This run uses the ASAP7 PDK with modified .lib files. The gates' delay, capacitance and power values were changed, so the results differ from those of the original ASAP7. The other PDK files (.lef, .gds, wire RC) are unchanged.

File: config.mk
export PLATFORM = asap7
export DESIGN_NAME = buzzer_round_controller_flat
export DESIGN_NICKNAME = d
export VERILOG_FILES = /design/src/rtl/buzzer_round_controller_if.sv /design/src/rtl/buzzer_round_controller.sv /design/src/flat_wrapper.sv
export SDC_FILE = /design/constraint.sdc
export NUM_CORES = 1
export LEC_CHECK = 0
export BC_NLDM_LIB_FILES = /design/modified/asap7sc7p5t_AO_RVT_FF_nldm_211120.lib /design/modified/asap7sc7p5t_INVBUF_RVT_FF_nldm_220122.lib /design/modified/asap7sc7p5t_OA_RVT_FF_nldm_211120.lib /design/modified/asap7sc7p5t_SIMPLE_RVT_FF_nldm_211120.lib /design/modified/asap7sc7p5t_SEQ_RVT_FF_nldm_220123.lib
export BUFFER_PORTS_ARGS = -buffer_cell BUFx2_ASAP7_75t_R
export CORE_ASPECT_RATIO = 0.9
export CORE_MARGIN = 1
export CORE_UTILIZATION = 30
export CORNER = BC
export DETAILED_ROUTE_END_ITERATION = 8
export GPL_TIMING_DRIVEN = 1
export PLACE_DENSITY = 0.56
export SETUP_SLACK_MARGIN = 30.0
export SYNTH_ARGS = -nofsm -noshare
export SYNTH_HDL_FRONTEND = slang
export SYNTH_SLANG_ARGS = --single-unit
File: constraint.sdc
# times in ps, capacitances in fF
create_clock -name clk -period 360 [get_ports clk]
set_input_delay 90 -clock clk [delete_from_list [all_inputs] [get_ports clk]]
set_output_delay 90 -clock clk [all_outputs]
set_load 0.5 [all_outputs]
File: src/rtl/buzzer_round_controller_if.sv
// Signal bundle between the host/button side and buzzer_round_controller.
// Optional FOUL_DETECT_EN adds the foul mask output.
interface buzzer_round_controller_if #(
    parameter int N_PLAYERS = 4
);
    logic                 start;
    logic                 clear;
    logic [N_PLAYERS-1:0] buzz;
    logic                 latch_en;
    logic                 busy;
    logic                 winner_valid;
    logic [2:0]           winner_id;
    logic                 timeout;
    logic [3:0]           seg_code;
    logic [1:0]           dbg_state;
`ifdef FOUL_DETECT_EN
    logic [N_PLAYERS-1:0] foul;

    modport master (
        output start, clear, buzz,
        input  latch_en, busy, winner_valid, winner_id, timeout, seg_code, dbg_state, foul
    );
    modport slave (
        input  start, clear, buzz,
        output latch_en, busy, winner_valid, winner_id, timeout, seg_code, dbg_state, foul
    );
`else
    modport master (
        output start, clear, buzz,
        input  latch_en, busy, winner_valid, winner_id, timeout, seg_code, dbg_state
    );
    modport slave (
        input  start, clear, buzz,
        output latch_en, busy, winner_valid, winner_id, timeout, seg_code, dbg_state
    );
`endif
endinterface

File: src/rtl/buzzer_round_controller.sv
// Fastest-finger round sequencer: arms the latch, picks the lowest-index first press, locks out the rest.
// Optional feature macro FOUL_DETECT_EN masks players already holding their button at start.
module buzzer_round_controller #(
    parameter int N_PLAYERS   = 4,
    parameter int TIMEOUT_CYC = 1000
) (
    input logic                      clk,
    input logic                      rst_n,
    buzzer_round_controller_if.slave bus
);
    localparam int            TW       = $clog2(TIMEOUT_CYC + 1);
    localparam logic [TW-1:0] TERM_CNT = TW'(TIMEOUT_CYC - 1);

    typedef enum logic [1:0] {
        S_IDLE    = 2'd0,
        S_ARMED   = 2'd1,
        S_LOCKED  = 2'd2,
        S_TIMEOUT = 2'd3
    } state_e;

    state_e               state_q, state_d;
    logic [TW-1:0]        timer_q, timer_d;
    logic [2:0]           winner_id_q, winner_id_d;
    logic [N_PLAYERS-1:0] meta_q, sync_q;
    logic [N_PLAYERS-1:0] cand;
    logic                 cand_any;
    logic [2:0]           cand_id;

    // Buttons are asynchronous; only the second flop feeds the FSM.
    always_ff @(posedge clk or negedge rst_n) begin
        if (!rst_n) begin
            meta_q <= '0;
            sync_q <= '0;
        end else begin
            meta_q <= bus.buzz;
            sync_q <= meta_q;
        end
    end

`ifdef FOUL_DETECT_EN
    logic [N_PLAYERS-1:0] foul_q, foul_d;

    assign cand = sync_q & ~foul_q;

    // Capture held buttons at start; a bit only drops once that player releases.
    always_comb begin
        foul_d = foul_q;
        if (state_q == S_IDLE) begin
            foul_d = (state_d == S_ARMED) ? sync_q : '0;
        end else if (state_d == S_IDLE) begin
            foul_d = '0;
        end else begin
            foul_d = foul_q & sync_q;
        end
    end

    always_ff @(posedge clk or negedge rst_n) begin
        if (!rst_n) foul_q <= '0;
        else        foul_q <= foul_d;
    end

    assign bus.foul = foul_q;
`else
    assign cand = sync_q;
`endif

    // Lowest index wins, matching the external priority encoder.
    always_comb begin
        cand_any = 1'b0;
        cand_id  = 3'd0;
        for (int i = N_PLAYERS - 1; i >= 0; i--) begin
            if (cand[i]) begin
                cand_any = 1'b1;
                cand_id  = 3'(i);
            end
        end
    end

    always_ff @(posedge clk or negedge rst_n) begin
        if (!rst_n) begin
            state_q     <= S_IDLE;
            timer_q     <= '0;
            winner_id_q <= 3'd0;
        end else begin
            state_q     <= state_d;
            timer_q     <= timer_d;
            winner_id_q <= winner_id_d;
        end
    end

    always_comb begin
        state_d     = state_q;
        timer_d     = timer_q;
        winner_id_d = winner_id_q;
        unique case (state_q)
            S_IDLE: begin
                if (bus.start) begin
                    state_d = S_ARMED;
                    timer_d = '0;
                end
            end
            S_ARMED: begin
                if (bus.clear) begin
                    state_d = S_IDLE;
                    timer_d = '0;
                end else if (cand_any) begin
                    state_d     = S_LOCKED;
                    winner_id_d = cand_id;
                end else if (timer_q == TERM_CNT) begin
                    state_d = S_TIMEOUT;
                end else begin
                    timer_d = timer_q + 1'b1;
                end
            end
            S_LOCKED, S_TIMEOUT: begin
                if (bus.clear) begin
                    state_d     = S_IDLE;
                    timer_d     = '0;
                    winner_id_d = 3'd0;
                end
            end
            default: begin
                state_d = S_IDLE;
            end
        endcase
    end

    // Outputs are pure decodes of registered state, so they change only on the clock edge.
    assign bus.latch_en     = (state_q == S_ARMED);
    assign bus.busy         = (state_q != S_IDLE);
    assign bus.winner_valid = (state_q == S_LOCKED);
    assign bus.winner_id    = winner_id_q;
    assign bus.timeout      = (state_q == S_TIMEOUT);
    assign bus.seg_code     = (state_q == S_LOCKED)  ? (4'(winner_id_q) + 4'd1) :
                              (state_q == S_TIMEOUT) ? 4'hF : 4'h0;
    assign bus.dbg_state    = state_q;
endmodule

File: src/flat_wrapper.sv
// flat-port wrapper written by rule: the top's interface ports become plain ports
module buzzer_round_controller_flat 
#(
    parameter int N_PLAYERS   = 4,
    parameter int TIMEOUT_CYC = 1000
)
  (clk, rst_n, bus_start, bus_clear, bus_buzz, bus_latch_en, bus_busy, bus_winner_valid, bus_winner_id, bus_timeout, bus_seg_code, bus_dbg_state);
  buzzer_round_controller_if #(.N_PLAYERS(N_PLAYERS)) bus_i ();
  input logic clk;
  input logic rst_n;
  input wire logic [$bits(bus_i.start)-1:0] bus_start;
  input wire logic [$bits(bus_i.clear)-1:0] bus_clear;
  input wire logic [$bits(bus_i.buzz)-1:0] bus_buzz;
  output wire logic [$bits(bus_i.latch_en)-1:0] bus_latch_en;
  output wire logic [$bits(bus_i.busy)-1:0] bus_busy;
  output wire logic [$bits(bus_i.winner_valid)-1:0] bus_winner_valid;
  output wire logic [$bits(bus_i.winner_id)-1:0] bus_winner_id;
  output wire logic [$bits(bus_i.timeout)-1:0] bus_timeout;
  output wire logic [$bits(bus_i.seg_code)-1:0] bus_seg_code;
  output wire logic [$bits(bus_i.dbg_state)-1:0] bus_dbg_state;
  assign bus_i.start = bus_start;
  assign bus_i.clear = bus_clear;
  assign bus_i.buzz = bus_buzz;
  assign bus_latch_en = bus_i.latch_en;
  assign bus_busy = bus_i.busy;
  assign bus_winner_valid = bus_i.winner_valid;
  assign bus_winner_id = bus_i.winner_id;
  assign bus_timeout = bus_i.timeout;
  assign bus_seg_code = bus_i.seg_code;
  assign bus_dbg_state = bus_i.dbg_state;
  buzzer_round_controller #(.N_PLAYERS(N_PLAYERS), .TIMEOUT_CYC(TIMEOUT_CYC)) u_core (.clk(clk), .rst_n(rst_n), .bus(bus_i));
endmodule
File: asap7_excerpts/config.mk
# Some lines of asap7/config.mk
# The design's config.mk overrides what is set with ?=.
export DONT_USE_CELLS          = *x1p*_ASAP7* *xp*_ASAP7*
export DONT_USE_CELLS          += SDF* ICG*
export PLACE_DENSITY ?= 0.60
export MIN_ROUTING_LAYER       ?= M2
export MIN_CLK_ROUTING_LAYER   ?= M4
export MAX_ROUTING_LAYER       ?= M7
File: asap7_excerpts/tech.lef
# Some lines of asap7/lef/asap7_tech_1x_201209.lef
LAYER M1
  TYPE ROUTING ;
  DIRECTION VERTICAL ;
  PITCH 0.036 ;
  WIDTH 0.018 ;
END M1
LAYER M2
  TYPE ROUTING ;
  DIRECTION HORIZONTAL ;
  WIDTH 0.018 ;
  PITCH 0.045 0.036 ;
END M2
LAYER M3
  TYPE ROUTING ;
  DIRECTION VERTICAL ;
  PITCH 0.036 ;
  WIDTH 0.018 ;
END M3
LAYER M4
  TYPE ROUTING ;
  DIRECTION HORIZONTAL ;
  PITCH 0.048 ;
  WIDTH 0.024 ;
END M4
LAYER M5
  TYPE ROUTING ;
  DIRECTION VERTICAL ;
  PITCH 0.048 ;
  WIDTH 0.024 ;
END M5
LAYER M6
  TYPE ROUTING ;
  DIRECTION HORIZONTAL ;
  PITCH 0.064 ;
  WIDTH 0.032 ;
END M6
LAYER M7
  TYPE ROUTING ;
  DIRECTION VERTICAL ;
  PITCH 0.064 ;
  WIDTH 0.032 ;
  TYPE ROUTING ;
  DIRECTION VERTICAL ;
END M7
# Some lines of asap7/lef/asap7sc7p5t_28_R_1x_220121a.lef
SITE asap7sc7p5t
  CLASS CORE ;
  SIZE 0.054 BY 0.270 ;
END asap7sc7p5t
File: asap7_excerpts/setRC.tcl
# Some lines of asap7/setRC.tcl
# kohm/um and fF/um, for estimates until the routed wires are extracted.
set_layer_rc -layer M2 -resistance 4.62311E-02 -capacitance 1.84542E-01
set_layer_rc -layer M3 -resistance 3.63251E-02 -capacitance 1.53955E-01
set_layer_rc -layer M4 -resistance 2.03083E-02 -capacitance 1.89434E-01
set_layer_rc -layer M5 -resistance 1.93005E-02 -capacitance 1.71593E-01
set_layer_rc -layer M6 -resistance 1.18619E-02 -capacitance 1.76146E-01
set_layer_rc -layer M7 -resistance 1.25311E-02 -capacitance 1.47030E-01
set_wire_rc -signal -resistance 3.23151E-02 -capacitance 1.73323E-01
set_wire_rc -clock -resistance 5.13971E-02 -capacitance 1.44549E-01
File: asap7_excerpts/modified/cells.lib
/* modified .lib: these are not the original PDK's values */
/* Excerpt of the modified library that the flow read. It holds, for a selection of cell families,
   the type with the most instances after synthesis (run 1). It also covers part of the worst setup
   path after synthesis (run 1). Some of that path's arcs have their delay table, with only the
   index points near the path's slews and loads. Where several tables fit an arc's edges, the
   slowest sets its delay; tables that set no delay on this path are left out. The other tables are
   samples, cut to their first index points. Units and nominal conditions, the same in each file,
   are given once. Other cells, attributes and tables are omitted. */
/* /design/modified/asap7sc7p5t_AO_RVT_FF_nldm_211120.lib (modified) */
library (asap7sc7p5t_AO_RVT_FF_nldm_211120) {
  delay_model : table_lookup;
  capacitive_load_unit (1,ff);
  leakage_power_unit : "1pW";
  time_unit : "1ps";
  voltage_unit : "1V";
  nom_voltage : 0.77;
  lu_table_template (delay_template_7x7_x1) {
    variable_1 : input_net_transition;
    variable_2 : total_output_net_capacitance;
  }
  cell (AO21x1_ASAP7_75t_R) {
    area : 0.08748;
    leakage_power () {
      value : 62.3315;
    }
    pin (Y) {
      direction : output;
      function : "(A1 * A2) + (B)";
      max_capacitance : 46.08;
      timing () {
        related_pin : "A1";
        timing_sense : positive_unate;
        timing_type : combinational;
        cell_fall (delay_template_7x7_x1) {
          index_1 ("5, 10, 20");
          index_2 ("0.72, 1.44");
          values ( \
            "16.9659, 19.5649", \
            "18.742, 21.3394", \
            "22.1648, 24.7835" \
          );
        }
      }
    }
    pin (A1) {
      direction : input;
      capacitance : 0.483606;
      rise_capacitance : 0.483606;
      fall_capacitance : 0.477046;
    }
    pin (A2) {
      direction : input;
      capacitance : 0.494655;
      rise_capacitance : 0.494655;
      fall_capacitance : 0.494521;
    }
    pin (B) {
      direction : input;
      capacitance : 0.494881;
      rise_capacitance : 0.488918;
      fall_capacitance : 0.494881;
    }
  }
}
/* /design/modified/asap7sc7p5t_INVBUF_RVT_FF_nldm_220122.lib (modified) */
library (asap7sc7p5t_INVBUF_RVT_FF_nldm_211120) {
  lu_table_template (delay_template_7x7_x1) {
    variable_1 : input_net_transition;
    variable_2 : total_output_net_capacitance;
  }
  cell (BUFx2_ASAP7_75t_R) {
    area : 0.0729;
    leakage_power () {
      value : 82.6297;
    }
    pin (Y) {
      direction : output;
      function : "A";
      max_capacitance : 92.16;
    }
    pin (A) {
      direction : input;
      capacitance : 0.455863;
      rise_capacitance : 0.455863;
      fall_capacitance : 0.455598;
    }
  }
  cell (BUFx6f_ASAP7_75t_R) {
    area : 0.1458;
    pin (Y) {
      direction : output;
      function : "A";
      max_capacitance : 184.32;
      timing () {
        related_pin : "A";
        timing_sense : positive_unate;
        timing_type : combinational;
        cell_fall (delay_template_7x7_x1) {
          index_1 ("5, 10, 20, 40");
          index_2 ("5.76, 11.52");
          values ( \
            "12.8942, 15.5527", \
            "14.5346, 17.2127", \
            "17.5422, 20.1712", \
            "21.9123, 24.6632" \
          );
        }
      }
    }
    pin (A) {
      direction : input;
      capacitance : 1.0532;
      rise_capacitance : 1.0532;
      fall_capacitance : 1.0504;
    }
  }
  cell (INVx1_ASAP7_75t_R) {
    area : 0.04374;
    leakage_power () {
      value : 24.136;
    }
    pin (Y) {
      direction : output;
      function : "!A";
      max_capacitance : 46.08;
      timing () {
        related_pin : "A";
        timing_sense : negative_unate;
        timing_type : combinational;
        cell_rise (delay_template_7x7_x1) {
          index_1 ("5, 10");
          index_2 ("0.72, 1.44");
          values ( \
            "4.58177, 6.32393", \
            "5.88563, 7.80744" \
          );
        }
      }
    }
    pin (A) {
      direction : input;
      capacitance : 0.526461;
      rise_capacitance : 0.526432;
      fall_capacitance : 0.526461;
    }
  }
}
/* /design/modified/asap7sc7p5t_OA_RVT_FF_nldm_211120.lib (modified) */
library (asap7sc7p5t_OA_RVT_FF_nldm_211120) {
  lu_table_template (delay_template_7x7_x1) {
    variable_1 : input_net_transition;
    variable_2 : total_output_net_capacitance;
  }
  power_lut_template (power_template_7x7_x1) {
    variable_1 : input_transition_time;
    variable_2 : total_output_net_capacitance;
  }
  cell (OA21x2_ASAP7_75t_R) {
    area : 0.10206;
    leakage_power () {
      value : 104.186;
    }
    pin (Y) {
      direction : output;
      function : "(A1 * B) + (A2 * B)";
      max_capacitance : 92.16;
      timing () {
        related_pin : "A2";
        timing_sense : positive_unate;
        timing_type : combinational;
        cell_fall (delay_template_7x7_x1) {
          index_1 ("5, 10, 20");
          index_2 ("1.44, 2.88, 5.76");
          values ( \
            "15.7084, 18.0195, 21.8544", \
            "17.0077, 19.2714, 23.1029", \
            "19.7977, 22.0722, 25.895" \
          );
        }
      }
      internal_power () {
        related_pin : "B";
        when : "(!A1 * A2)";
        rise_power (power_template_7x7_x1) {
          index_1 ("5, 10, 20");
          index_2 ("1.44, 2.88, 5.76");
          values ( \
            "0.225522, 0.235959, 0.247589", \
            "0.219394, 0.229138, 0.241386", \
            "0.214454, 0.221427, 0.225722" \
          );
        }
      }
    }
    pin (A1) {
      direction : input;
      capacitance : 0.488502;
      rise_capacitance : 0.481995;
      fall_capacitance : 0.488502;
    }
    pin (A2) {
      direction : input;
      capacitance : 0.512307;
      rise_capacitance : 0.512307;
      fall_capacitance : 0.512253;
    }
    pin (B) {
      direction : input;
      capacitance : 0.502694;
      rise_capacitance : 0.502694;
      fall_capacitance : 0.497109;
    }
  }
  cell (OAI21x1_ASAP7_75t_R) {
    area : 0.11664;
    pin (Y) {
      direction : output;
      function : "(!A1 * !A2) + (!B)";
      max_capacitance : 46.08;
      timing () {
        related_pin : "B";
        timing_sense : negative_unate;
        timing_type : combinational;
        when : "(!A1 * A2)";
        cell_rise (delay_template_7x7_x1) {
          index_1 ("10, 20, 40");
          index_2 ("0.72, 1.44");
          values ( \
            "5.36643, 6.58207", \
            "6.98357, 8.63704", \
            "9.17871, 11.4272" \
          );
        }
      }
    }
    pin (A1) {
      direction : input;
      capacitance : 0.978976;
      rise_capacitance : 0.978976;
      fall_capacitance : 0.967687;
    }
    pin (A2) {
      direction : input;
      capacitance : 0.852347;
      rise_capacitance : 0.851312;
      fall_capacitance : 0.852347;
    }
    pin (B) {
      direction : input;
      capacitance : 1.08932;
      rise_capacitance : 1.08883;
      fall_capacitance : 1.08932;
    }
  }
}
/* /design/modified/asap7sc7p5t_SIMPLE_RVT_FF_nldm_211120.lib (modified) */
library (asap7sc7p5t_SIMPLE_RVT_FF_nldm_250407) {
  lu_table_template (delay_template_7x7) {
    variable_1 : input_net_transition;
    variable_2 : total_output_net_capacitance;
  }
  power_lut_template (power_template_7x7) {
    variable_1 : input_transition_time;
    variable_2 : total_output_net_capacitance;
  }
  cell (AND2x2_ASAP7_75t_R) {
    area : 0.08748;
    cell_leakage_power : 114.237;
    leakage_power () {
      value : 114.237;
    }
    pin (Y) {
      direction : output;
      function : "(A * B)";
      max_capacitance : 92.16;
      timing () {
        related_pin : "A";
        timing_sense : positive_unate;
        timing_type : combinational;
        cell_rise (delay_template_7x7) {
          index_1 ("5, 10");
          index_2 ("1.44, 2.88");
          values ( \
            "12.6074, 14.7662", \
            "13.4489, 15.6056" \
          );
        }
      }
    }
    pin (A) {
      direction : input;
      capacitance : 0.62208;
      rise_capacitance : 0.62208;
      fall_capacitance : 0.60966;
    }
    pin (B) {
      direction : input;
      capacitance : 0.634712;
      rise_capacitance : 0.633753;
      fall_capacitance : 0.634712;
    }
  }
  cell (NAND2x1_ASAP7_75t_R) {
    area : 0.08748;
    cell_leakage_power : 62.7996;
    leakage_power () {
      value : 62.7996;
    }
    pin (Y) {
      direction : output;
      function : "(!A) + (!B)";
      max_capacitance : 46.08;
      timing () {
        related_pin : "A";
        timing_sense : negative_unate;
        timing_type : combinational;
        cell_rise (delay_template_7x7) {
          index_1 ("5, 10");
          index_2 ("0.72, 1.44");
          values ( \
            "8.14269, 10.2451", \
            "9.86368, 11.9786" \
          );
        }
      }
      internal_power () {
        related_pin : "B";
        rise_power (power_template_7x7) {
          index_1 ("5, 10");
          index_2 ("0.72, 1.44");
          values ( \
            "0.290071, 0.317141", \
            "0.264562, 0.288048" \
          );
        }
      }
    }
    pin (A) {
      direction : input;
      capacitance : 1.12214;
      rise_capacitance : 1.12214;
      fall_capacitance : 1.08712;
    }
    pin (B) {
      direction : input;
      capacitance : 1.12377;
      rise_capacitance : 1.1221;
      fall_capacitance : 1.12377;
    }
  }
  cell (NOR2x1_ASAP7_75t_R) {
    area : 0.08748;
    cell_leakage_power : 33.0285;
    leakage_power () {
      value : 33.0285;
    }
    pin (Y) {
      direction : output;
      function : "(!A * !B)";
      max_capacitance : 46.08;
      timing () {
        related_pin : "A";
        timing_sense : negative_unate;
        timing_type : combinational;
        cell_rise (delay_template_7x7) {
          index_1 ("5, 10, 20");
          index_2 ("0.72, 1.44");
          values ( \
            "6.86443, 8.7756", \
            "8.09743, 10.0696", \
            "9.68593, 12.0373" \
          );
        }
      }
    }
    pin (A) {
      direction : input;
      capacitance : 1.19838;
      rise_capacitance : 1.15803;
      fall_capacitance : 1.19838;
    }
    pin (B) {
      direction : input;
      capacitance : 1.21461;
      rise_capacitance : 1.21461;
      fall_capacitance : 1.21245;
    }
  }
  cell (OR3x1_ASAP7_75t_R) {
    area : 0.08748;
    cell_leakage_power : 74.9909;
    leakage_power () {
      value : 74.9909;
    }
    pin (Y) {
      direction : output;
      function : "(A) + (B) + (C)";
      max_capacitance : 46.08;
      timing () {
        related_pin : "A";
        timing_sense : positive_unate;
        timing_type : combinational;
        cell_fall (delay_template_7x7) {
          index_1 ("10, 20, 40, 80");
          index_2 ("1.44, 2.88");
          values ( \
            "24.8354, 29.6913", \
            "28.0801, 32.9363", \
            "33.2566, 38.2379", \
            "40.8674, 45.8841" \
          );
        }
      }
    }
    pin (A) {
      direction : input;
      capacitance : 0.529493;
      rise_capacitance : 0.529493;
      fall_capacitance : 0.528498;
    }
    pin (B) {
      direction : input;
      capacitance : 0.496681;
      rise_capacitance : 0.487183;
      fall_capacitance : 0.496681;
    }
    pin (C) {
      direction : input;
      capacitance : 0.523477;
      rise_capacitance : 0.512862;
      fall_capacitance : 0.523477;
    }
  }
  cell (OR4x1_ASAP7_75t_R) {
    area : 0.10206;
    pin (Y) {
      direction : output;
      function : "(A) + (B) + (C) + (D)";
      max_capacitance : 46.08;
      timing () {
        related_pin : "D";
        timing_sense : positive_unate;
        timing_type : combinational;
        cell_fall (delay_template_7x7) {
          index_1 ("5, 10, 20");
          index_2 ("0.72, 1.44");
          values ( \
            "29.0442, 32.3248", \
            "29.9505, 33.2287", \
            "31.6676, 34.9548" \
          );
        }
      }
    }
    pin (A) {
      direction : input;
      capacitance : 0.532113;
      rise_capacitance : 0.532113;
      fall_capacitance : 0.530858;
    }
    pin (B) {
      direction : input;
      capacitance : 0.497052;
      rise_capacitance : 0.487737;
      fall_capacitance : 0.497052;
    }
    pin (C) {
      direction : input;
      capacitance : 0.495991;
      rise_capacitance : 0.485729;
      fall_capacitance : 0.495991;
    }
    pin (D) {
      direction : input;
      capacitance : 0.510659;
      rise_capacitance : 0.499503;
      fall_capacitance : 0.510659;
    }
  }
  cell (TIEHIx1_ASAP7_75t_R) {
    area : 0.04374;
    cell_leakage_power : 0.683228;
    leakage_power () {
      value : 0.683228;
    }
    pin (H) {
      direction : output;
      function : "1";
    }
  }
  cell (XOR2x2_ASAP7_75t_R) {
    area : 0.16038;
    cell_leakage_power : 181.378;
    leakage_power () {
      value : 181.378;
    }
    pin (Y) {
      direction : output;
      function : "(A * !B) + (!A * B)";
      max_capacitance : 92.16;
      timing () {
        related_pin : "A";
        timing_sense : non_unate;
        timing_type : combinational;
        cell_rise (delay_template_7x7) {
          index_1 ("5, 10, 20");
          index_2 ("1.44, 2.88, 5.76");
          values ( \
            "19.0114, 21.1391, 24.7611", \
            "20.2191, 22.3502, 25.9714", \
            "22.3193, 24.4522, 28.0757" \
          );
        }
      }
    }
    pin (A) {
      direction : input;
      capacitance : 1.0257;
      rise_capacitance : 0.946281;
      fall_capacitance : 1.0257;
    }
    pin (B) {
      direction : input;
      capacitance : 1.11419;
      rise_capacitance : 1.11419;
      fall_capacitance : 1.10746;
    }
  }
}
/* /design/modified/asap7sc7p5t_SEQ_RVT_FF_nldm_220123.lib (modified) */
library (asap7sc7p5t_SEQ_RVT_FF_nldm_220123) {
  lu_table_template (delay_template_7x7) {
    variable_1 : input_net_transition;
    variable_2 : total_output_net_capacitance;
  }
  power_lut_template (passive_power_template_7x1) {
    variable_1 : input_transition_time;
  }
  cell (DFFASRHQNx1_ASAP7_75t_R) {
    area : 0.37908;
    leakage_power () {
      value : 234.525;
    }
    pin (QN) {
      direction : output;
      function : "IQN";
      max_capacitance : 46.08;
      timing () {
        related_pin : "CLK";
        timing_sense : non_unate;
        timing_type : rising_edge;
        cell_fall (delay_template_7x7) {
          index_1 ("5, 10");
          index_2 ("2.88, 5.76");
          values ( \
            "56.5755, 68.2318", \
            "58.4363, 70.0891" \
          );
        }
      }
    }
    pin (CLK) {
      direction : input;
      capacitance : 0.402522;
      rise_capacitance : 0.402522;
      fall_capacitance : 0.402366;
      internal_power () {
        when : "(!D * !RESETN * !SETN * !QN)";
        rise_power (passive_power_template_7x1) {
          index_1 ("5, 10");
          values ( \
            "0.384675, 0.379109" \
          );
        }
      }
    }
    pin (D) {
      direction : input;
      capacitance : 0.498743;
      rise_capacitance : 0.498743;
      fall_capacitance : 0.496409;
    }
    pin (RESETN) {
      direction : input;
      capacitance : 0.642327;
      rise_capacitance : 0.642327;
      fall_capacitance : 0.640242;
    }
    pin (SETN) {
      direction : input;
      capacitance : 0.931568;
      rise_capacitance : 0.929688;
      fall_capacitance : 0.931568;
    }
    ff (IQN,IQNN) {
      clear : "!SETN";
      clocked_on : "CLK";
      next_state : "!D";
      preset : "!RESETN";
    }
  }
}
# results with the modified .lib
After elaboration in Yosys (flattened, before gate mapping)
Cells that the tools add are included.

storage, ports and cells
  bits of input ports = 8
  word-level logic and storage cells = 51
  register bits after elaboration = 23
  output and inout bits = 13

cells by class
  add/subtract/negate cells = 2
  reduce and logical (&&, ||, !) cells = 7
  mux-type cells = 26
  eq/ne operators = 11

operator list
  cell                     count
  $mux W10                 5
  $pmux W10 S3             1
  $mux W2                  9
  $add A10 B1 Y10 const B  1
  $eq A10 B10 Y1 const B   1
  $mux W3                  3
  $mux W4                  2
  $reduce_and A4 Y1        2
  $ne A2 B2 Y1 const B     3
  $ne A3 B3 Y1 const B     2
  $pmux W2 S3              1
  $pmux W3 S2              1
  $add A3 B1 Y4 const B    1
  $eq A2 B2 Y1 const B     2
  $mux W1                  4
  $ne A4 B2 Y1 const B     1
  $reduce_bool A2 Y1       2
  $reduce_and A3 Y1        1
  $eq A2 B1 Y1 const B     1
  $logic_not A2 Y1         1
  $ne A2 B1 Y1 const B     1
  $reduce_or A2 Y1         1

Logic depth before layout (Yosys ltp)
Gate-level depths: netlist (run 1).

  depth in word-level cells = 7
  gate-level depth with buffers = 7
  mapped depth without buffers = 6

Worst setup path before layout (run 1)
OpenSTA, ideal clock, no wires.

  path type = reg2reg
  start = register u_core.timer_q[5]
  end = register u_core.timer_q[4]
  path buffers = 1
  library setup time = 18.6 ps
  data required time = 341.4 ps
  period minus slack after synthesis = 218.9 ps
  cell stages (with the launch flop) = 8
  slack = 141.1 ps
  arrival time = 200.3 ps
  path through = DFFASRHQNx1 OR3x1 OR4x1 OA21x2 OA21x2 BUFx6f AO21x1 OAI21x1

between the ends
  cells in the longest elaborated chain, start to end = 3

ends and longest elaborated chain
  item                         line                            text
  start: declaration           buzzer_round_controller.sv:22   logic [TW-1:0] timer_q, timer_d;
  start signal: assignment     buzzer_round_controller.sv:86   timer_q <= timer_d;
  $eq A10 B10 Y1               buzzer_round_controller.sv:109  end else if (timer_q == TERM_CNT) begin
  $ne A3 B3 Y1 (no line)       --
  $reduce_and A4 Y1 (no line)  --

Every way passes these cells.
A chain may end at the register's enable or synchronous reset.

Final worst setup path (run 1)
  start = register u_core.state_q[1] (netlist: u_core.bus.dbg_state[1])
  end = output port bus_seg_code[1]

between the ends
  cells in the longest elaborated chain, start to end = 3
  elaborated cells on any way between the ends = 4
  classes of those cells = 2 x eq/ne; 2 x mux

ends and longest elaborated chain
  item                      line                            text
  start: declaration        buzzer_round_controller.sv:21   state_e state_q, state_d;
  start signal: assignment  buzzer_round_controller.sv:85   state_q <= state_d;
  $eq A2 B2 Y1              buzzer_round_controller.sv:135  (state_q == S_TIMEOUT) ? 4'hF : 4'h0;
  $mux W4                   buzzer_round_controller.sv:135
  $mux W4 (*)               buzzer_round_controller.sv:134  assign bus.seg_code = (state_q == S_LOCKED) ? (4'(winner_id_q) + 4'd1) :
  end: declaration          flat_wrapper.sv:19              output wire logic [$bits(bus_i.seg_code)-1:0] bus_seg_code;

Mark *: on every way between the ends. The rest lies on a longest branch, timed or not.

The excerpt's cells in the synthesized netlist (run 1)
instances and area
  library cell      count  area of all instances (µm²)
  DFFASRHQNx1       22     8.340
  INVx1             16     0.700
  OA21x2            10     1.021
  NAND2x1           9      0.787
  AND2x2            6      0.525
  NOR2x1            6      0.525
  OAI21x1           5      0.583
  OR3x1             5      0.437
  BUFx2             5      0.364
  AO21x1            4      0.350
  XOR2x2            1      0.160
  BUFx6f            1      0.146
  OR4x1             1      0.102
  TIEHIx1           1      0.044
  other types (11)  20     2.435
  all cells         112    16.519

Slew, load and delay along the worst setup path after synthesis (run 1)
OpenSTA, ideal clock, no wires.

start of the path
  path type = reg2reg
  launch clock arrival = 0.0 ps

arcs
  library cell  pins       edge in and out  input transition (ps)  fanout  load (fF)  cell delay (ps)
  DFFASRHQNx1   CLK -> QN  rise -> fall     0.0                    4       3.79       58.4
  OR3x1         A -> Y     fall -> fall     37.7                   3       2.21       35.3
  OR4x1         D -> Y     fall -> fall     18.7                   1       0.51       30.5
  OA21x2        A2 -> Y    fall -> fall     10.4                   2       1.49       17.2
  OA21x2        A2 -> Y    fall -> fall     7.6                    3       3.26       19.2
  BUFx6f        A -> Y     fall -> fall     12.0                   10      5.85       15.2
  AO21x1        A1 -> Y    fall -> fall     8.2                    1       1.09       19.4
  OAI21x1       B -> Y     fall -> rise     11.0                   1       0.50       5.1

at the end point
  arrival time = 200.3 ps
  data required time = 341.4 ps
  slack = 141.1 ps

# results with the modified .lib
==> qor.txt, run 1 <==
sequential cell area: 8.340 µm²
Slew HR: 71.92%
final wirelength: 256 µm
Yosys cell types: 25
setup bufs post-CTS: 0
vias in the first global route: 1024
status: complete, no violations
CP peak stage delay: 89 ps
GRT Residual Overflow: 0
layout filler cell count: 262
fin. max-slew vios: 0
M3 WL: 117 µm
CTS tree: done
DRT iter0 DRCs: 3
post-synthesis sequential area ratio: 50.49%
Layout Nets: 158
Reg power frac: 46.7%
Die X: 9.821 µm
worst skew pair latency: 32 ps
Async S/R FF share, synth: 100.0%
Layout Skew: 2.212 ps
Synth Register Bits: 22
Core Region: 52.49 µm²
Vias: 1025
R2R setup slack: 121 ps
Final Cycle Share: 75.58%
Post-DP HPWL: 211.1 µm
Buf/Inv on CP: 2
largest net degree at the start of global routing: 23
die area: 88.77 µm²
Power Internal: 0.0001431 W
hold crit path type: reg2reg
RR Endpoint: u_core.timer_q[2]$_DFFE_PN0P_
Area Overhead vs Synth: 20.92%
Routed Antenna Nets: 0
DR top layer: M5
post-cts resize count: 0
Clock Sinks: 22
CP Max Fanout: 12
slowest cell on the critical path: DFFASRHQNx1
PD cells: 11020 nW/µm²
max cap viols: 0
mean post-synth cell area: 0.1475 µm²
WL per Instance: 1.286 µm
synth top area cells: DFFASRHQNx1 (50%), OA21x2 (6.2%), OAI22x1 (5.3%), NAND2x1 (4.8%), INVx1 (4.2%)
Yosys warning count: 1
via-per-instance ratio: 5.151
total CTS buffers: 3
Placed Cells: 195
Place WS: 110.5 ps
Slew @ Worst Pin: 89.85 ps
routability cong.: 0.4928
P_sw: 0.00007697 W
Final WS setup: 87.93 ps
total track usage: 3.792%
post-synth top area cell: DFFASRHQNx1
DRC Markers: 0
worst path cell trace: INVx1, OA21x2, BUFx2
Placed Area: 19.68 µm²
Worst EP required: 270 ps
Post-Syn Area: 16.52 µm²
combinational share of power: 37.4%
cts hold-fix bufs: 0
worst r2r path cells: 6
Final Cell Area: 19.97 µm²
clock group share of total power: 15.9%
Clock transition at path regs: 23 ps
area taken by multi-input logic gates: 6.794 µm²
P_leak: 8.270 nW
Synth top area share: 50.49%
Max Clk Rate: 3.675 GHz
Initial Utilization: 31.47%
I/O Pins: 21
critical path capture point type: output pin
Hold Crit Depth: 1
Hold Fails Final Rpt: 0
num rows: 25
Worst EP arrival: 182 ps
Max H-tree Level: 1
Max Root-Sink Buffers: 2
RSZ-0062 raised after global routing: false
M2 wire length: 116 µm
Reg2Reg Launch Point: u_core.timer_q[5]$_DFFE_PN0P_
CP Launch Type: flip-flop
switching portion of total power: 34.98%
synthesized instance count: 112
worst setup path category: reg2out
# setup viols final: 0
ANT cells: 0
Setup TNS: 0 ps
first-pass GRT wire length: 438 µm
Worst Hold End: u_core.cand[0]$_DFF_PN0_
peak supply drop: 0.001599 V
die span in y: 9.039 µm
M4 wire length: 18 µm
ys flop type: DFFASRHQNx1
Pre-antenna DRT Iters: 2
Final Non-Filler Cells: 199
share of layout cells above drive strength 1: 28.86%
HP Start: u_core.meta_q[0]$_DFF_PN0_
I/O Buffers: 19
min Tclk post-route: 272.1 ps
CP delay by family, top: flip-flops
root buffer cell: BUFx2
-- through the flow --
step	hold WS, ps	power (W)	utilization [%]
6_report	35.64	0.0002200	38.06
5_1_grt	36.98	0.0002298	38.06
4_1_cts	35.86	0.0002224	38.06
3_5_place_dp	35.24	0.0001887	37.50
3_3_place_gp	35.08	0.0001872	37.50
2_1_floorplan	34.55	0.0001733	-
-- cells by family (layout without fill, tap and decap cells) --
kind of cell / after synthesis / after routing / synth area share [%]
simple gates: 33 / 33 / 18.45
compound gates: 31 / 31 / 21.71
buf+inv: 23 / 39 / 7.855
flops: 22 / 22 / 50.49
other cells: 2 / 23 / 0.5296
xor+xnor: 1 / 1 / 0.9709
-- cell usage after synthesis, types with 2 or more instances --
cell type / count
OAI21x1: 5
OR2x2: 2
OA21x2: 10
OAI22x1: 6
AOI21x1: 2
NOR2x1: 6
INVx1: 16
AO32x1: 2
AND2x2: 6
AO21x1: 4
BUFx2: 5
AND5x1: 2
DFFASRHQNx1: 22
OR3x1: 5
NAND2x1: 9
-- placed cells by master, fill, tap and decap left out, drive strengths merged --
cell	instances
AND4	1
OAI22	6
BUF	22
INV	17
AO32	2
OR4	1
AO21	4
NOR2	6
OA22	1
NAND2	9
TIEHI	22
AND2	6
AOI21	2
OA21	10
NAND3	1
OR3	5
XOR2	1
AND5	2
OR2	2
OAI21	5
DFFASRHQN	22
TIELO	1
AOI22	1
-- worst max path at each step --
stage,to,cells past startpoint,start,slack [ps]
after global placement,u_core.timer_q[9]$_DFFE_PN0P_,6,bus_clear,115
after detailed placement,u_core.timer_q[9]$_DFFE_PN0P_,6,bus_clear,111
after floorplan,u_core.timer_q[4]$_DFFE_PN0P_,7,u_core.timer_q[5]$_DFFE_PN0P_,141
after global routing,bus_seg_code[1],3,u_core.bus.dbg_state[1]$_DFFE_PN0P_,80
after CTS,bus_seg_code[1],3,u_core.bus.dbg_state[1]$_DFFE_PN0P_,86
final,bus_seg_code[1],3,u_core.bus.dbg_state[1]$_DFFE_PN0P_,88
-- power by group through the flow --
stage / Sequential [W] / Combinational [W] / Clock, W
2_1_floorplan: 0.0000987 / 0.0000746 / 0
3_3_place_gp: 0.000105 / 0.0000822 / 0
3_5_place_dp: 0.000105 / 0.0000832 / 0
4_1_cts: 0.000103 / 0.0000834 / 0.0000360
5_1_grt: 0.000104 / 0.0000871 / 0.0000387
6_report: 0.000103 / 0.0000823 / 0.0000349
-- sequential cells by signal (all words and copies together), names as in the netlist --
signal	cells
u_core.timer_q	10
u_core.meta_q	4
u_core.cand	4
u_core.bus.winner_id	2
u_core.bus.dbg_state	2
-- routing by layer --
metal  vias up  track usage [%]
M1         420                -
M7           -                0
M5           0           0.9921
M4           5            1.318
M2         558            8.776
M3          42            7.326
M6           0                0
-- area by class of cell --
| type | count | area share (%) |
|---|---|---|
| Inverter | 16 | 3.504 |
| Tie cell | 23 | 5.036 |
| Multi-Input combinational cell | 65 | 34.01 |
| Timing Repair Buffer | 19 | 6.934 |
| Clock buffer | 3 | 1.095 |
| Sequential cell | 22 | 41.75 |
| Clock inverter | 1 | 0.3650 |
| Tap cell | 50 | 7.299 |
(Power assumes the default switching activity.)
==> inputs of run 2 (changes only) <==
--- a/config.mk
+++ b/config.mk
@@ -5,6 +5,7 @@
 export SDC_FILE = /design/constraint.sdc
 export NUM_CORES = 1
 export LEC_CHECK = 0
+export ABC_AREA = 1
 export BC_NLDM_LIB_FILES = /design/modified/asap7sc7p5t_AO_RVT_FF_nldm_211120.lib /design/modified/asap7sc7p5t_INVBUF_RVT_FF_nldm_220122.lib /design/modified/asap7sc7p5t_OA_RVT_FF_nldm_211120.lib /design/modified/asap7sc7p5t_SIMPLE_RVT_FF_nldm_211120.lib /design/modified/asap7sc7p5t_SEQ_RVT_FF_nldm_220123.lib
 export BUFFER_PORTS_ARGS = -buffer_cell BUFx2_ASAP7_75t_R
 export CORE_ASPECT_RATIO = 0.9
@@ -13,7 +14,7 @@
 export CORNER = BC
 export DETAILED_ROUTE_END_ITERATION = 8
 export GPL_TIMING_DRIVEN = 1
-export PLACE_DENSITY = 0.56
+export PLACE_DENSITY = 0.57
 export SETUP_SLACK_MARGIN = 30.0
 export SYNTH_ARGS = -nofsm -noshare
 export SYNTH_HDL_FRONTEND = slang
==> constraint.sdc (replaced) <==
# times in ps, capacitances in fF
create_clock -name clk -period 240 [get_ports clk]
set_input_delay 60 -clock clk [delete_from_list [all_inputs] [get_ports clk]]
set_output_delay 60 -clock clk [all_outputs]
set_load 0.5 [all_outputs]
# results with the modified .lib
==> run 2 against run 1 <==
Net effect:
- sequential power up 44%
- via count is 31% higher
- sequential share of layout area shrank 8.7 points
- flip-flop and latch count did not move
- critical path depth grew 3
- synthesized cell count increased by 38%
- clock power rose by 55%
- combinational power grew to 3.6 times the previous value
- critical path type unchanged
- largest cell class is now multi-input gates
- largest power group is now combinational cells
==> qor.txt, run 2 <==
status: complete, no violations
M2 wire length: 137 µm
max cap viols: 0
DRC Markers: 0
post-synthesis simple-gate area fraction: 20.81%
Max Clk Rate: 4.674 GHz
num rows: 28
R2R setup slack: 37 ps
Reg2Reg Launch Point: u_core.bus.dbg_state[1]$_DFFE_PN0P_
vias in the first global route: 1290
Layout Nets: 214
min Tclk post-route: 214.0 ps
DRT iter0 DRCs: 37
Clock Sinks: 22
Hold Crit Depth: 1
Place WS: 31.88 ps
ANT cells: 0
Yosys cell types: 25
hold crit path type: in2reg
Area Overhead vs Synth: 25.00%
Initial Utilization: 31.09%
Post-Syn Area: 20.18 µm²
critical path capture point type: output pin
Async S/R FF share, synth: 100.0%
GRT Residual Overflow: 0
slowest cell on the critical path: DFFASRHQNx1
Die X: 10.64 µm
worst path cell trace: BUFx6f, INVx8, NOR2x2, AND2x2, AO21x1, BUFx3
share of layout cells above drive strength 1: 27.32%
CP Max Fanout: 4
total CTS buffers: 3
Hold Fails Final Rpt: 0
Vias: 1342
Final WS setup: 26.03 ps
root buffer cell: BUFx2
worst r2r path cells: 8
I/O Pins: 21
synth top area cells: DFFASRHQNx1 (41%), OAI21x1 (16%), NAND2x1 (7.8%), INVx1 (5.9%), AO21x1 (5.2%)
WL per Instance: 1.218 µm
worst skew pair latency: 32 ps
via-per-instance ratio: 5.142
P_leak: 11.96 nW
worst setup path category: reg2out
Routed Antenna Nets: 0
M3 WL: 150 µm
routability cong.: 0.5219
final wirelength: 318 µm
Max H-tree Level: 1
die area: 104.1 µm²
post-synthesis sequential area ratio: 41.33%
max reg flops: 10
Setup TNS: 0 ps
Worst EP required: 180 ps
layout filler cell count: 342
Worst EP arrival: 154 ps
Final Cycle Share: 89.15%
Synth top area share: 41.33%
Biggest register: u_core.timer_q
CP delay by family, top: flip-flops
Max Root-Sink Buffers: 2
first-pass GRT wire length: 552 µm
main combinational cell family by area after synthesis: compound AO/OA/AOI/OAI gates
Synth Register Bits: 22
most common library cells after synthesis: INVx1 (27), OAI21x1 (27), DFFASRHQNx1 (22), NAND2x1 (18)
Pre-antenna DRT Iters: 3
CP peak stage delay: 53 ps
ys flop type: DFFASRHQNx1
Post-DP HPWL: 248.6 µm
Worst Hold End: u_core.meta_q[2]$_DFF_PN0_
hold_ws: 19.92 ps
total track usage: 4.026%
Slew @ Worst Pin: 63.05 ps
post-synthesis adder-cell area fraction: 0%
HP Start: bus_buzz[2]
Buf/Inv on CP: 3
fin. max-slew vios: 0
Core Region: 64.91 µm²
peak supply drop: 0.004590 V
post-synth top area cell: DFFASRHQNx1
most frequent cells in the layout: INVx1 (27), OAI21x1 (27), DFFASRHQNx1 (22), TIEHIx1 (22), BUFx2 (21)
I/O Buffers: 19
CP Launch Type: flip-flop
largest net degree at the start of global routing: 23
Slew HR: 80.30%
post-synthesis compound-gate area fraction: 23.63%
synthesized instance count: 154
Yosys warning count: 1
xor and xnor area share after synthesis: 1.590%
die span in y: 9.780 µm
# setup viols final: 0
CTS tree: done
Clock transition at path regs: 25 ps
RR Endpoint: u_core.bus.dbg_state[1]$_DFFE_PN0P_
M4 wire length: 20 µm
PD cells: 19810 nW/µm²
RSZ-0062 raised after global routing: true
Layout Skew: 2.976 ps
mean post-synth cell area: 0.1310 µm²
## run 2: cell type report
class,instances,area [µm²],area share [%]
clock buffer,3,0.2187,0.8671
tie,23,1.006,3.988
sequential,22,8.340,33.06
multi-input combinational,92,9.404,37.28
tap,56,1.633,6.474
timing repair buffer,34,3.003,11.91
clock inverter,1,0.07290,0.2890
inverter,30,1.545,6.127
## run 2: how the worst max path moves through the flow
| stage | start | to | slack [ps] | depth (start not counted) |
|---|---|---|---|---|
| floorplan | u_core.timer_q[0]$_DFFE_PN0P_ | u_core.timer_q[0]$_DFFE_PN0P_ | 68 | 8 |
| global placement | u_core.bus.dbg_state[0]$_DFFE_PN0P_ | u_core.timer_q[4]$_DFFE_PN0P_ | 34 | 6 |
| detailed placement | u_core.bus.dbg_state[0]$_DFFE_PN0P_ | u_core.timer_q[1]$_DFFE_PN0P_ | 32 | 6 |
| CTS | u_core.bus.dbg_state[0]$_DFFE_PN0P_ | bus_seg_code[1] | 26 | 6 |
| global route | u_core.bus.dbg_state[0]$_DFFE_PN0P_ | bus_seg_code[1] | 19 | 6 |
| finish | u_core.bus.dbg_state[0]$_DFFE_PN0P_ | bus_seg_code[1] | 26 | 6 |
## run 2: timing repair
action                                  in CTS  in global routing
pin swaps                                    1                  0
hold buffers                                 0                  0
gates resized for setup                      5                  0
setup buffers                               11                  2
endpoints found under the hold margin        0                  0
endpoints found under the setup margin      18                 16
## run 2: metal layers
layer,track usage [%],share of wire [%],vias to the layer above
M1,-,-,556
M2,9.715,43,728
M3,7.454,47,48
M4,1.142,6.3,10
M5,1.432,3.1,0
M6,0,0,0
M7,0,0,-
## run 2: through the flow
stage               std cells  power (W)  util [%]  cell area [µm²]
floorplan                 175  0.0003539         -            21.10
global placement          244  0.0003805     36.01            23.37
finish                    261  0.0004997     38.86            25.22
global route              261  0.0005221     38.86            25.22
CTS                       259  0.0004903     38.50            24.99
detailed placement        244  0.0003806     36.01            23.37
## run 2: cells by family after synthesis
logic type	after synthesis
compound gates	44
buf+inv	38
flops	22
other cells	2
xor+xnor	2
simple gates	46
## run 2: power breakdown
part           total (W)  internal, W  leakage (nW)  switching (W)
registers       0.000148     0.000138          2.94      0.0000105
clock network  0.0000541    0.0000165         0.160      0.0000375
logic           0.000298     0.000141          8.86       0.000157
total           0.000500     0.000295          12.0       0.000205
==> inputs of run 3 (changes only) <==
--- a/config.mk
+++ b/config.mk
@@ -8,13 +8,15 @@
 export ABC_AREA = 1
 export BC_NLDM_LIB_FILES = /design/modified/asap7sc7p5t_AO_RVT_FF_nldm_211120.lib /design/modified/asap7sc7p5t_INVBUF_RVT_FF_nldm_220122.lib /design/modified/asap7sc7p5t_OA_RVT_FF_nldm_211120.lib /design/modified/asap7sc7p5t_SIMPLE_RVT_FF_nldm_211120.lib /design/modified/asap7sc7p5t_SEQ_RVT_FF_nldm_220123.lib
 export BUFFER_PORTS_ARGS = -buffer_cell BUFx2_ASAP7_75t_R
+export CELL_PAD_IN_SITES_DETAIL_PLACEMENT = 2
+export CELL_PAD_IN_SITES_GLOBAL_PLACEMENT = 2
 export CORE_ASPECT_RATIO = 0.9
 export CORE_MARGIN = 1
 export CORE_UTILIZATION = 30
 export CORNER = BC
 export DETAILED_ROUTE_END_ITERATION = 8
 export GPL_TIMING_DRIVEN = 1
-export PLACE_DENSITY = 0.57
+export PLACE_DENSITY = 0.76
 export SETUP_SLACK_MARGIN = 30.0
 export SYNTH_ARGS = -nofsm -noshare
 export SYNTH_HDL_FRONTEND = slang
# results with the modified .lib
==> run 3 against run 2 <==
Net effect:
- largest cell class unchanged
- critical path depth is 1 lower
- die area stayed put
- total power is 6.3% higher
- largest power group unchanged
- wire length is 21% higher
- clock skew is 0.60 ps higher
- combinational power is 9.1% higher
- global-route usage is 0.72 points higher
==> qor.txt, run 3 (synthesized netlist as in run 2, its figures left out) <==
Slew @ Worst Pin: 57.68 ps
M3 WL: 196 µm
max cap viols: 0
DRT iter0 DRCs: 9
Core Region: 64.91 µm²
Reg power frac: 28.1%
most common cell after layout, fill and taps aside: OAI21x1
P_sw: 0.0002189 W
routability cong.: 0.5284
Initial Utilization: 31.09%
Clock transition at path regs: 28 ps
DRC Markers: 0
Slew HR: 81.97%
WL per Instance: 1.464 µm
Hold Fails Final Rpt: 0
P_leak: 12.52 nW
worst setup path category: reg2out
sequential cell area: 8.340 µm²
max reg flops: 10
ANT cells: 0
I/O Buffers: 19
via-per-instance ratio: 5.144
Setup TNS: 0 ps
Placed Cells: 245
area taken by multi-input logic gates: 9.477 µm²
CP Launch Type: flip-flop
most frequent cells in the layout: OAI21x1 (27), INVx1 (26), DFFASRHQNx1 (22), TIEHIx1 (22), BUFx2 (20)
Layout Skew: 3.576 ps
Area Overhead vs Synth: 27.53%
Post-DP HPWL: 282.9 µm
Critical Path Start: u_core.bus.winner_id[1]$_DFFE_PN0P_
Final Cell Area: 25.73 µm²
Max H-tree Level: 1
Max Root-Sink Buffers: 2
fin. max-slew vios: 0
Biggest register: u_core.timer_q
status: complete, no violations
Pre-antenna DRT Iters: 3
M2 wire length: 167 µm
Final Cycle Share: 89.64%
M4 wire length: 8 µm
total CTS buffers: 3
CTS tree: done
worst skew pair latency: 34 ps
Placed Area: 23.46 µm²
clock group share of total power: 10.7%
Clock Sinks: 22
vias in the first global route: 1372
layout filler cell count: 406
HP Start: bus_buzz[2]
Layout Nets: 216
GRT Residual Overflow: 0
num rows: 28
# setup viols final: 0
peak supply drop: 0.003768 V
PD cells: 20640 nW/µm²
min Tclk post-route: 215.1 ps
largest net degree at the start of global routing: 23
Routed Antenna Nets: 0
combinational share of power: 61.2%
Reg2Reg Launch Point: u_core.bus.dbg_state[1]$_DFFE_PN0P_
Power Internal: 0.0003123 W
Max Clk Rate: 4.648 GHz
critical path capture point type: output pin
Worst EP arrival: 155 ps
share of layout cells above drive strength 1: 29.47%
first-pass GRT wire length: 638 µm
CP Max Fanout: 3
root buffer cell: BUFx2
total track usage: 4.745%
R2R setup slack: 37 ps
die area: 104.1 µm²
die span in y: 9.780 µm
Total Power: 0.0005312 W
switching portion of total power: 41.22%
I/O Pins: 21
final wirelength: 385 µm
Die X: 10.64 µm
RSZ-0062 raised after global routing: true
Vias: 1353
Worst EP required: 180 ps
Final Non-Filler Cells: 263
hold crit path type: in2reg
run 3: cell types whose count changed in the layout (fill, tap and decap cells not counted), sizes merged:
| cell | change |
|---|---|
| BUF | +2 |
run 3: final cells by class:
type | count | share of cell area [%]
clock buffer | 3 | 0.8499
clock inverter | 1 | 0.2833
inverter | 30 | 6.062
multi-input combinational | 92 | 36.83
sequential | 22 | 32.41
tap | 56 | 6.346
tie | 23 | 3.909
timing repair buffer | 36 | 13.31
run 3: metal layers:
metal	vias to the layer above	GRT usage (%)	part of all wire [%]
M1	560	-	-
M2	746	11.22	43
M6	0	0	0
M7	-	0	0
M3	33	9.458	51
M4	14	0.7877	2.1
M5	0	1.591	3.4
run 3: worst paths after layout:
path                                                        to  depth (start not counted)
max in group asynchronous        u_core.timer_q[7]$_DFFE_PN0P_                          1
max reg2reg                u_core.bus.dbg_state[1]$_DFFE_PN0P_                          8
min                                 u_core.meta_q[2]$_DFF_PN0_                          1
max                                            bus_seg_code[1]                          5
min reg2reg                           u_core.cand[1]$_DFF_PN0_                          1
min in group asynchronous           u_core.meta_q[2]$_DFF_PN0_                          1
run 3: what timing repair did:
| action | 4_1_cts | 5_1_grt |
|---|---|---|
| hold buffers | 0 | 0 |
| endpoints found under the hold margin | 0 | 0 |
| pin swaps | 1 | 2 |
| setup buffers | 7 | 7 |
| cloned | 0 | 0 |
| setup endpoints to repair | 2 | 15 |
| resized for setup | 9 | 4 |
run 3: per-stage QoR:
stage | worst slack [ps] | hold slack [ps] | utilization, %
after floorplan | 67.54 | 34.55 | -
after global placement | 46.12 | 34.70 | 36.14
after detailed placement | 44.22 | 35.14 | 36.14
after CTS | 24.81 | 18.64 | 38.25
after global routing | 17.73 | 16.99 | 39.65
final | 24.87 | 18.62 | 39.65
run 3: critical path, stage by stage (launching register included):
cell and delay (ps):
DFFASRHQNx1 55, INVx1 12, NAND2x1 15, AND2x2 13, AO21x1 14, BUFx3 11
run 3: power by group through the flow:
stage | Sequential [W] | Clock (W) | Combinational (W)
after floorplan | 0.000152 | 0 | 0.000202
after global placement | 0.000152 | 0 | 0.000232
after detailed placement | 0.000152 | 0 | 0.000234
after CTS | 0.000149 | 0.0000577 | 0.000285
after global routing | 0.000150 | 0.0000618 | 0.000343
final | 0.000149 | 0.0000567 | 0.000325
